$ cat src/rtl/log2_x_pkg.sv
// Shared constants and types for the log2_x fixed-point logarithm unit.
// The optional LOG2X_DONE_EN macro is handled in log2_x_if.sv and log2_x.sv.
package log2_x_pkg;
  localparam int IW  = 5;
  localparam int FWI = 3;
  localparam int FWO = 5;
  localparam int MW  = 16;
  localparam int OW  = 6 + FWO;
  localparam int AW  = IW + FWI;
  localparam int PW  = $clog2(AW);
  localparam int CW  = $clog2(FWO + 1);

  typedef enum logic [1:0] {LOAD, NORM, ITER, DONE} state_e;

  localparam logic [OW-1:0] LOG2_ZERO_SAT = 11'b100000_00000;
endpackage

$ cat src/rtl/log2_x_if.sv
// Operand/result bundle for log2_x; `done` exists only when LOG2X_DONE_EN is defined.
interface log2_x_if;
  import log2_x_pkg::*;

  logic [IW-1:-FWI] a;
  logic [OW-1:0]    o;
`ifdef LOG2X_DONE_EN
  logic             done;

  modport master (output a, input o, input done);
  modport slave  (input a, output o, output done);
`else
  modport master (output a, input o);
  modport slave  (input a, output o);
`endif
endinterface

$ cat src/rtl/log2_x_lzd.sv
// Combinational leading-one detector: bit position of the MSB set and an all-zero flag.
module log2_x_lzd
  import log2_x_pkg::*;
(
  input  logic [AW-1:0] a_i,
  output logic [PW-1:0] pos_o,
  output logic          zero_o
);
  always_comb begin
    pos_o  = '0;
    zero_o = (a_i == '0);
    // Ascending scan so the highest set bit wins.
    for (int b = 0; b < AW; b++) begin
      if (a_i[b]) pos_o = PW'(b);
    end
  end
endmodule

$ cat src/rtl/log2_x.sv
// Free-running sequential log2: Q5.3 unsigned in, Q6.5 signed out, 8 cycles per result.
// Define LOG2X_DONE_EN to add a one-cycle `done` strobe registered alongside `o`.
module log2_x
  import log2_x_pkg::*;
(
  input  logic     clk,
  input  logic     rst,
  log2_x_if.slave  bus
);
  state_e             state_q, state_d;
  logic [AW-1:0]      a_q, a_d;
  logic signed [5:0]  k_q, k_d;
  logic               zero_q, zero_d;
  logic [MW:0]        y_q, y_d;
  logic [FWO-1:0]     frac_q, frac_d;
  logic [CW-1:0]      cnt_q, cnt_d;
  logic [OW-1:0]      o_q, o_d;
  logic               done_q, done_d;

  logic [PW-1:0]      lzd_pos;
  logic               lzd_zero;
  logic [2*MW+1:0]    sq;
  logic               sq_ge2;
  logic [MW:0]        y_norm;

  function automatic logic [OW-1:0] sat_result(input logic zero,
                                               input logic signed [5:0] k,
                                               input logic [FWO-1:0] frac);
    return zero ? LOG2_ZERO_SAT : {k, frac};
  endfunction

  log2_x_lzd u_lzd (
    .a_i    (a_q),
    .pos_o  (lzd_pos),
    .zero_o (lzd_zero)
  );

  // Full-precision square of 1.MW mantissa, truncated back to 2.MW then renormalised.
  assign sq     = (2*MW+2)'(y_q) * (2*MW+2)'(y_q);
  assign sq_ge2 = sq[2*MW+1];
  assign y_norm = {a_q, {(MW+1-AW){1'b0}}} << (PW'(AW-1) - lzd_pos);

  always_comb begin
    state_d = state_q;
    a_d     = a_q;
    k_d     = k_q;
    zero_d  = zero_q;
    y_d     = y_q;
    frac_d  = frac_q;
    cnt_d   = cnt_q;
    o_d     = o_q;
    done_d  = 1'b0;
    case (state_q)
      LOAD: begin
        a_d     = bus.a;
        state_d = NORM;
      end
      NORM: begin
        k_d     = $signed({{(6-PW){1'b0}}, lzd_pos}) - 6'sd3;
        zero_d  = lzd_zero;
        y_d     = y_norm;
        frac_d  = '0;
        cnt_d   = '0;
        state_d = ITER;
      end
      ITER: begin
        frac_d = {frac_q[FWO-2:0], sq_ge2};
        y_d    = sq_ge2 ? sq[2*MW+1:MW+1] : sq[2*MW:MW];
        cnt_d  = cnt_q + 1'b1;
        if (cnt_q == CW'(FWO-1)) state_d = DONE;
      end
      DONE: begin
        o_d     = sat_result(zero_q, k_q, frac_q);
        done_d  = 1'b1;
        state_d = LOAD;
      end
      default: state_d = LOAD;
    endcase
  end

  always_ff @(posedge clk) begin
    if (rst) begin
      state_q <= LOAD;
      a_q     <= '0;
      k_q     <= '0;
      zero_q  <= 1'b0;
      y_q     <= '0;
      frac_q  <= '0;
      cnt_q   <= '0;
      o_q     <= '0;
      done_q  <= 1'b0;
    end else begin
      state_q <= state_d;
      a_q     <= a_d;
      k_q     <= k_d;
      zero_q  <= zero_d;
      y_q     <= y_d;
      frac_q  <= frac_d;
      cnt_q   <= cnt_d;
      o_q     <= o_d;
      done_q  <= done_d;
    end
  end

  assign bus.o = o_q;
`ifdef LOG2X_DONE_EN
  assign bus.done = done_q;
`else
  logic unused_done;
  assign unused_done = done_q;
`endif
endmodule

$ cat src/flat_wrapper.sv
// flat-port wrapper written by rule: the top's interface ports become plain ports
module log2_x_flat import log2_x_pkg::*;
  (clk, rst, bus_a, bus_o);
  log2_x_if bus_i ();
  input  logic clk;
  input  logic rst;
  input wire logic [$bits(bus_i.a)-1:0] bus_a;
  output wire logic [$bits(bus_i.o)-1:0] bus_o;
  assign bus_i.a = bus_a;
  assign bus_o = bus_i.o;
  log2_x u_core (.clk(clk), .rst(rst), .bus(bus_i));
endmodule
$ cat config.mk
export PLATFORM = ihp-sg13g2
export DESIGN_NAME = log2_x_flat
export DESIGN_NICKNAME = d
export VERILOG_FILES = /design/src/rtl/log2_x_pkg.sv /design/src/rtl/log2_x_if.sv /design/src/rtl/log2_x_lzd.sv /design/src/rtl/log2_x.sv /design/src/flat_wrapper.sv
export SDC_FILE = /design/constraint.sdc
export NUM_CORES = 1
export LEC_CHECK = 0
export ABC_CLOCK_PERIOD_IN_PS = 4700
export BUFFER_PORTS_ARGS = -buffer_cell sg13g2_buf_2
export CAP_MARGIN = 20
export CORE_AREA = 18 18 367 370
export CTS_CLUSTER_SIZE = 6
export DETAILED_ROUTE_END_ITERATION = 10
export DIE_AREA = 0 0 385 388
export MAX_ROUTING_LAYER = Metal4
export SYNTH_ARGS = -nofsm -noshare
export SYNTH_HDL_FRONTEND = slang
export SYNTH_HIERARCHICAL = 1
export SYNTH_SLANG_ARGS = --single-unit
$ cat constraint.sdc
create_clock -name clk -period 4.7 [get_ports clk]
set_input_delay 0.94 -clock clk [delete_from_list [all_inputs] [get_ports clk]]
set_output_delay 0.94 -clock clk [all_outputs]
set_load 0.005 [all_outputs]
Word-level counts from Yosys, hierarchy flattened:

Index checks and enable logic that the tools add are counted.
W data, S select, Z words.

* bits of input ports: 10
* register bits: 53
* word-level logic and storage cells: 35

* reduce and logical (&&, ||, !) cells: 3
* multipliers: 1
* eq/ne operators: 5
* shift-type cells: 1
* mux-type cells: 14
* add/sub/neg operators: 3

Operator list (count)
* $mul A17 B17 Y34: 1
* $pmux W17 S2: 1
* $mux W3: 6
* $mux W17: 1
* $shl A17 B3 Y17: 1
* $mux W11: 1
* $pmux W5 S2: 1
* $logic_not A8 Y1: 1
* $pmux W2 S4: 1
* $pmux W3 S2: 1
* $eq A2 B2 Y1 const B: 2
* $sub A3 B2 Y4 const B: 1
* $add A3 B1 Y3 const B: 1
* $eq A3 B3 Y1 const B: 1
* $sub A3 B3 Y3 const A: 1
* $eq A2 B1 Y1 const B: 1
* $logic_not A2 Y1: 1
* $mux W2: 1
* $ne A2 B1 Y1 const B: 1
* $reduce_bool A2 Y1: 1
* $mux W1: 1

Longest topological paths before layout:

* word-level depth: 10
* gate-level depth with buffers: 32
* mapped depth without buffers: 22

Modules after synthesis:

Netlist, hierarchy kept.

Modules (own cells, without submodules)
* log2_x: instances 1, cells each 2678, area an instance 30066.5 um^2, sequential area each 2449.4 um^2
* log2_x_lzd: instances 1, cells each 12, area an instance 117.9 um^2, sequential area each 0.0 um^2

Least setup slack after synthesis:

No wires, ideal clock.

* kind: register to register
* start: reg u_core.y_q[3]
* end: reg u_core.y_q[10]
* stages on the path, launching flop included: 30
* data arrival time: 3.410 ns
* path slack: 1.162 ns
* period minus slack after synthesis: 3.538 ns
* path buffers: 7
* library setup time: 0.128 ns
* cells stage by stage: dfrbpq_1 -> buf_8 -> buf_8 -> nand2_1 -> xor2_1 -> xor2_1 -> buf_4 -> mux2_2 -> buf_8 -> xnor2_1 -> xnor2_1 -> a221oi_1 -> nor4_2 -> xnor2_1 -> xor2_1 -> buf_2 -> mux2_1 -> a221oi_1 -> buf_2 -> nand3b_1 -> buf_4 -> o21ai_1 -> a221oi_1 -> nor2_1 -> o21ai_1 -> and2_1 -> xnor2_1 -> mux2_1 -> nand2_1 -> o21ai_1

* word-level cells in the longest chain between the ends: 3

Ends and longest elaborated chain
* start, declared: line log2_x.sv:14 `logic [MW:0] y_q, y_d;`
* start signal, assigned: line log2_x.sv:97 `y_q <= y_d;`
* $mul A17 B17 Y34: line log2_x.sv:39 `assign sq = (2*MW+2)'(y_q) * (2*MW+2)'(y_q);`
* $mux W17: line log2_x.sv:68 `y_d = sq_ge2 ? sq[2*MW+1:MW+1] : sq[2*MW:MW];`
* $pmux W17 S2: line log2_x.sv:53 `case (state_q)`

Every way passes these cells.
A chain may end at the register's enable or synchronous reset.

Final worst setup path:

* start: reg u_core.y_q[6]
* end: reg u_core.y_q[0]

The elaborated chain is that of the path after synthesis.

==> impl_metrics.prom <==
# TYPE chip_impl_metric gauge
chip_impl_metric{name="floorplan.io_pins",unit=""} 21
chip_impl_metric{name="finish.utilization",unit="%"} 24.3
chip_impl_metric{name="multi_input_comb_area",unit="um2"} 23400
chip_impl_metric{name="worst_slew_margin_rel",unit="%"} 83.3
chip_impl_info{name="synth_comb_area_leader",value="simple AND/OR/NAND/NOR gates"} 1
chip_impl_metric{name="grt_pass1_vias",unit=""} 17100
chip_impl_metric{name="synth_simple_gate_area_share",unit="%"} 32.9
chip_impl_metric{name="post_synthesis_xor_xnor_area_fraction",unit="%"} 17.5
chip_impl_metric{name="clk-insertion-delay-late",unit="ps"} 170
chip_impl_metric{name="area_fraction_in_compound_gates_after_synthesis",unit="%"} 22.3
chip_impl_metric{name="port-buffer-count",unit=""} 20
chip_impl_metric{name="final-instance-count-excl-fill",unit=""} 2729
chip_impl_metric{name="total_clock_buffers_created_by_cts",unit=""} 9
chip_impl_metric{name="leakage_power_of_the_design",unit="nW"} 5800
chip_impl_info{name="unrepaired_setup_endpoints_after_global_routing",value="false"} 1
chip_impl_info{name="clock_tree_from_tritoncts",value="done"} 1
chip_impl_metric{name="cap_violations",unit=""} 0
chip_impl_metric{name="drt_drc_violations_left",unit=""} 0
chip_impl_metric{name="crit_required",unit="ps"} 4750
chip_impl_metric{name="grt_overflow",unit=""} 0
chip_impl_metric{name="grt_max_degree",unit=""} 9
chip_impl_metric{name="setup_viol_count_final",unit=""} 0
chip_impl_metric{name="n_fill_cell",unit=""} 8691
chip_impl_metric{name="power-per-cell-area",unit="nW/um2"} 50.0
chip_impl_metric{name="mappedNetlistArea",unit="um2"} 30200
chip_impl_metric{name="timing.final.max_slew_violations",unit=""} 0
chip_impl_metric{name="synthToLayoutAreaGrowth",unit="%"} -2.57
chip_impl_metric{name="dpl_hpwl",unit="um"} 55200
chip_impl_metric{name="clock_sink_count",unit=""} 50
chip_impl_metric{name="crit_path_max_fanout",unit=""} 8
chip_impl_metric{name="clock.fmax",unit="GHz"} 0.227
chip_impl_metric{name="place.detailed.instances",unit=""} 2682
chip_impl_info{name="critPathCaptureType",value="flop"} 1
chip_impl_metric{name="synthMuxAreaShare",unit="%"} 4.94
chip_impl_metric{name="syn-instance-count",unit=""} 2690
chip_impl_metric{name="cts_max_level",unit=""} 3
chip_impl_metric{name="routed_wirelength",unit="um"} 67100
chip_impl_metric{name="antennaDiodeCount",unit=""} 0
chip_impl_metric{name="die_w",unit="um"} 385
chip_impl_info{name="critPathKind",value="flop to flop"} 1
chip_impl_info{name="worst_hold_path_type",value="flop to flop"} 1
chip_impl_metric{name="drt-vias-per-instance",unit=""} 6.66
chip_impl_metric{name="dr_total_vias",unit=""} 18200
chip_impl_info{name="ys_dominant_reg_cell",value="sg13g2_dfrbpq_1"} 1
chip_impl_metric{name="fin_tns_setup",unit="ps"} 0
chip_impl_metric{name="gr-usage-all-layers",unit="%"} 7.78
chip_impl_metric{name="crit_arrival",unit="ps"} 4460
chip_impl_metric{name="floorplan.tapcells",unit=""} 0
chip_impl_metric{name="grt_pass1_wl",unit="um"} 105000
chip_impl_info{name="cts_root_cell",value="sg13g2_buf_16"} 1
chip_impl_metric{name="minimum_clock_period",unit="ps"} 4410
chip_impl_metric{name="timing.clock.skew",unit="ps"} 3.66
chip_impl_metric{name="core_region_area",unit="um2"} 121000
chip_impl_metric{name="fanout_violations",unit=""} 0
chip_impl_metric{name="cts-root-to-sink-buffers",unit=""} 2
chip_impl_metric{name="worst_hold_slack",unit="ps"} 293
chip_impl_metric{name="clk_pin_slew_worst_paths",unit="ps"} 30
chip_impl_metric{name="ys_warn_count",unit=""} 5
chip_impl_metric{name="yosys_register_bits",unit=""} 50
chip_impl_metric{name="ys_seq_area_share",unit="%"} 8.11
chip_impl_metric{name="wire_per_inst",unit="um"} 24.6
chip_impl_metric{name="grt_antenna_before_repair",unit=""} 0
chip_impl_metric{name="netlist-cell-type-count",unit=""} 43
chip_impl_metric{name="final_layout_size_suffix_gt1_share",unit="%"} 4.69
chip_impl_metric{name="die_h",unit="um"} 388
chip_impl_info{name="result_of_the_run",value="complete, no violations"} 1
chip_impl_metric{name="die_area",unit="um2"} 149000
chip_impl_metric{name="postRouteAntennaNets",unit=""} 0
chip_impl_metric{name="total_design_power",unit="mW"} 1.47
chip_impl_metric{name="area.sequential",unit="um2"} 2450
chip_impl_metric{name="row_cnt",unit=""} 92
chip_impl_metric{name="detail_route.first_pass.iterations",unit=""} 5
chip_impl_metric{name="drt_iter0_markers",unit=""} 1199
chip_impl_metric{name="ir_worst_vdd",unit="V"} 0.00899
chip_impl_metric{name="period_share",unit="%"} 93.7
chip_impl_info{name="cp-start-kind",value="flop"} 1
chip_impl_metric{name="finalWeightedCongestion",unit=""} 0.606
chip_impl_metric{name="finalNetCount",unit=""} 2735
chip_impl_metric{name="worstMarginPinSlew",unit="ps"} 420
chip_impl_metric{name="ctsHoldBuffers",unit=""} 0
chip_impl_metric{name="final-hold-violation-count",unit=""} 0
chip_impl_metric{name="synth.avg_cell_area",unit="um2"} 11.2
chip_impl_metric{name="effective_utilization_at_floorplan",unit="%"} 24.9
-- layer usage --
metal	GRT usage [%]	wire, um
Metal2	13.7	33200
Metal3	9.24	30100
Metal4	0.0622	3840
Metal5	-	0
-- worst max-delay path: stages, from the launching register on --
cell and delay, ps:
sg13g2_dfrbpq_1 230, sg13g2_buf_1 190, sg13g2_buf_1 180, sg13g2_buf_2 150
sg13g2_nand2_2 60, sg13g2_xor2_1 150, sg13g2_xnor2_1 210, sg13g2_o21ai_1 170
sg13g2_a22oi_1 90, sg13g2_o21ai_1 270, sg13g2_xor2_1 240, sg13g2_xnor2_1 140
sg13g2_xnor2_1 180, sg13g2_xor2_1 160, sg13g2_xnor2_1 200, sg13g2_nor2b_1 190
sg13g2_a21oi_1 100, sg13g2_o21ai_1 120, sg13g2_buf_4 130, sg13g2_a21oi_2 60
sg13g2_o21ai_1 140, sg13g2_a21o_2 150, sg13g2_a21oi_2 80, sg13g2_a21oi_2 170
sg13g2_buf_2 200, sg13g2_mux2_1 190, sg13g2_a22oi_1 90, sg13g2_inv_2 40
-- cells in the mapped netlist (8+ instances only) --
library cell,count,area share (%)
sg13g2_mux2_1,81,4.9
sg13g2_inv_2,8,0.19
sg13g2_nor2b_1,55,1.7
sg13g2_a22oi_1,95,3.4
sg13g2_o21ai_1,240,7.2
sg13g2_buf_8,51,4.0
sg13g2_xnor2_1,261,13
sg13g2_nand2_1,326,7.8
sg13g2_nand2_2,19,0.69
sg13g2_buf_1,144,3.5
sg13g2_nand3b_1,36,1.5
sg13g2_and4_1,12,0.58
sg13g2_dfrbpq_1,50,8.1
sg13g2_inv_1,75,1.4
sg13g2_buf_2,77,2.3
sg13g2_xor2_1,102,4.9
sg13g2_nor3_1,70,2.1
sg13g2_and2_1,86,2.6
sg13g2_or3_1,14,0.59
sg13g2_nand2b_1,62,1.9
sg13g2_or4_1,8,0.38
sg13g2_buf_16,9,1.4
sg13g2_a21oi_1,210,6.3
sg13g2_a21o_1,60,2.5
sg13g2_or2_1,43,1.3
sg13g2_a221oi_1,48,2.3
sg13g2_nand4_1,60,2.2
sg13g2_nand3_1,88,2.6
sg13g2_and3_1,13,0.55
sg13g2_a21oi_2,11,0.53
sg13g2_buf_4,32,1.5
sg13g2_nor4_1,17,0.61
sg13g2_nor2_1,205,4.9
-- worst paths after layout --
kind	from	to	slack, ps	cells after the start
max	u_core/y_q[6]$_SDFFE_PP0P_	u_core/y_q[0]$_SDFFE_PP0P_	290	27
min	u_core/bus.o[5]$_SDFFE_PP0P_	u_core/bus.o[5]$_SDFFE_PP0P_	290	2
min reg2reg	u_core/bus.o[5]$_SDFFE_PP0P_	u_core/bus.o[5]$_SDFFE_PP0P_	290	2
max reg2reg	u_core/y_q[6]$_SDFFE_PP0P_	u_core/y_q[0]$_SDFFE_PP0P_	290	27
-- state kept, by name, summed over array words and instances (netlist names) --
signal and cells:
u_core/k_q 4, u_core/a_q 8, u_core/zero_q 1, u_core/cnt_q 3
u_core/frac_q 5, u_core/y_q 17, u_core/bus.o 10, u_core/state_q 2
-- report_power, final --
part	switching, mW	total (mW)	internal (mW)
registers	0.0260	0.637	0.611
logic	0.254	0.406	0.151
clock network	0.141	0.429	0.282
-- kinds of logic (layout without fill, tap and decap cells) --
family	Yosys count	count (layout)
AND/OR/NAND/NOR	1131	1131
AO/OA/AOI/OAI	665	665
multiplexers	82	82
other	1	50
XOR/XNOR	363	363
buffers and inverters	398	388
flip-flops	50	50
-- per-stage QoR --
step,worst slack (ps),cell area (um2)
6_report,294,29400
5_1_grt,4.16,29400
4_1_cts,134,29100
3_5_place_dp,155,28700
3_3_place_gp,253,28700
2_1_floorplan,1160,30500
-- cell type report --
class,count,share of cell area [%]
tie,50,1.23
clock inverter,6,0.111
timing repair buffer,288,7.58
inverter,85,1.66
clock buffer,9,1.39
multi-input combinational,2241,79.7
sequential,50,8.33
-- timing repair --
item                                   4_1_cts  5_1_grt
setup buffers                                0       32
gates resized for setup                      0        6
endpoints found under the hold margin        0        0
setup endpoints to repair                    0       17
-- cell usage in the layout, fill, tap and decap left out, drive strengths merged --
cell,netlist,final
nor2b,59,59
nor4,21,21
and4,12,12
nor2,208,208
xnor2,261,261
mux2,82,82
a22oi,95,95
dfrbpq,50,50
a21o,61,61
o21ai,240,240
xor2,102,102
a21oi,221,221
or4,8,8
inv,85,91
or2,44,44
nand2,345,345
tiehi,1,50
nand3,88,88
or3,15,15
and3,13,13
nand2b,62,62
and2,86,86
nand4,60,60
a221oi,48,48
nand3b,36,36
buf,313,297
nor3,74,74
Power figures use the tool's default switching activity.
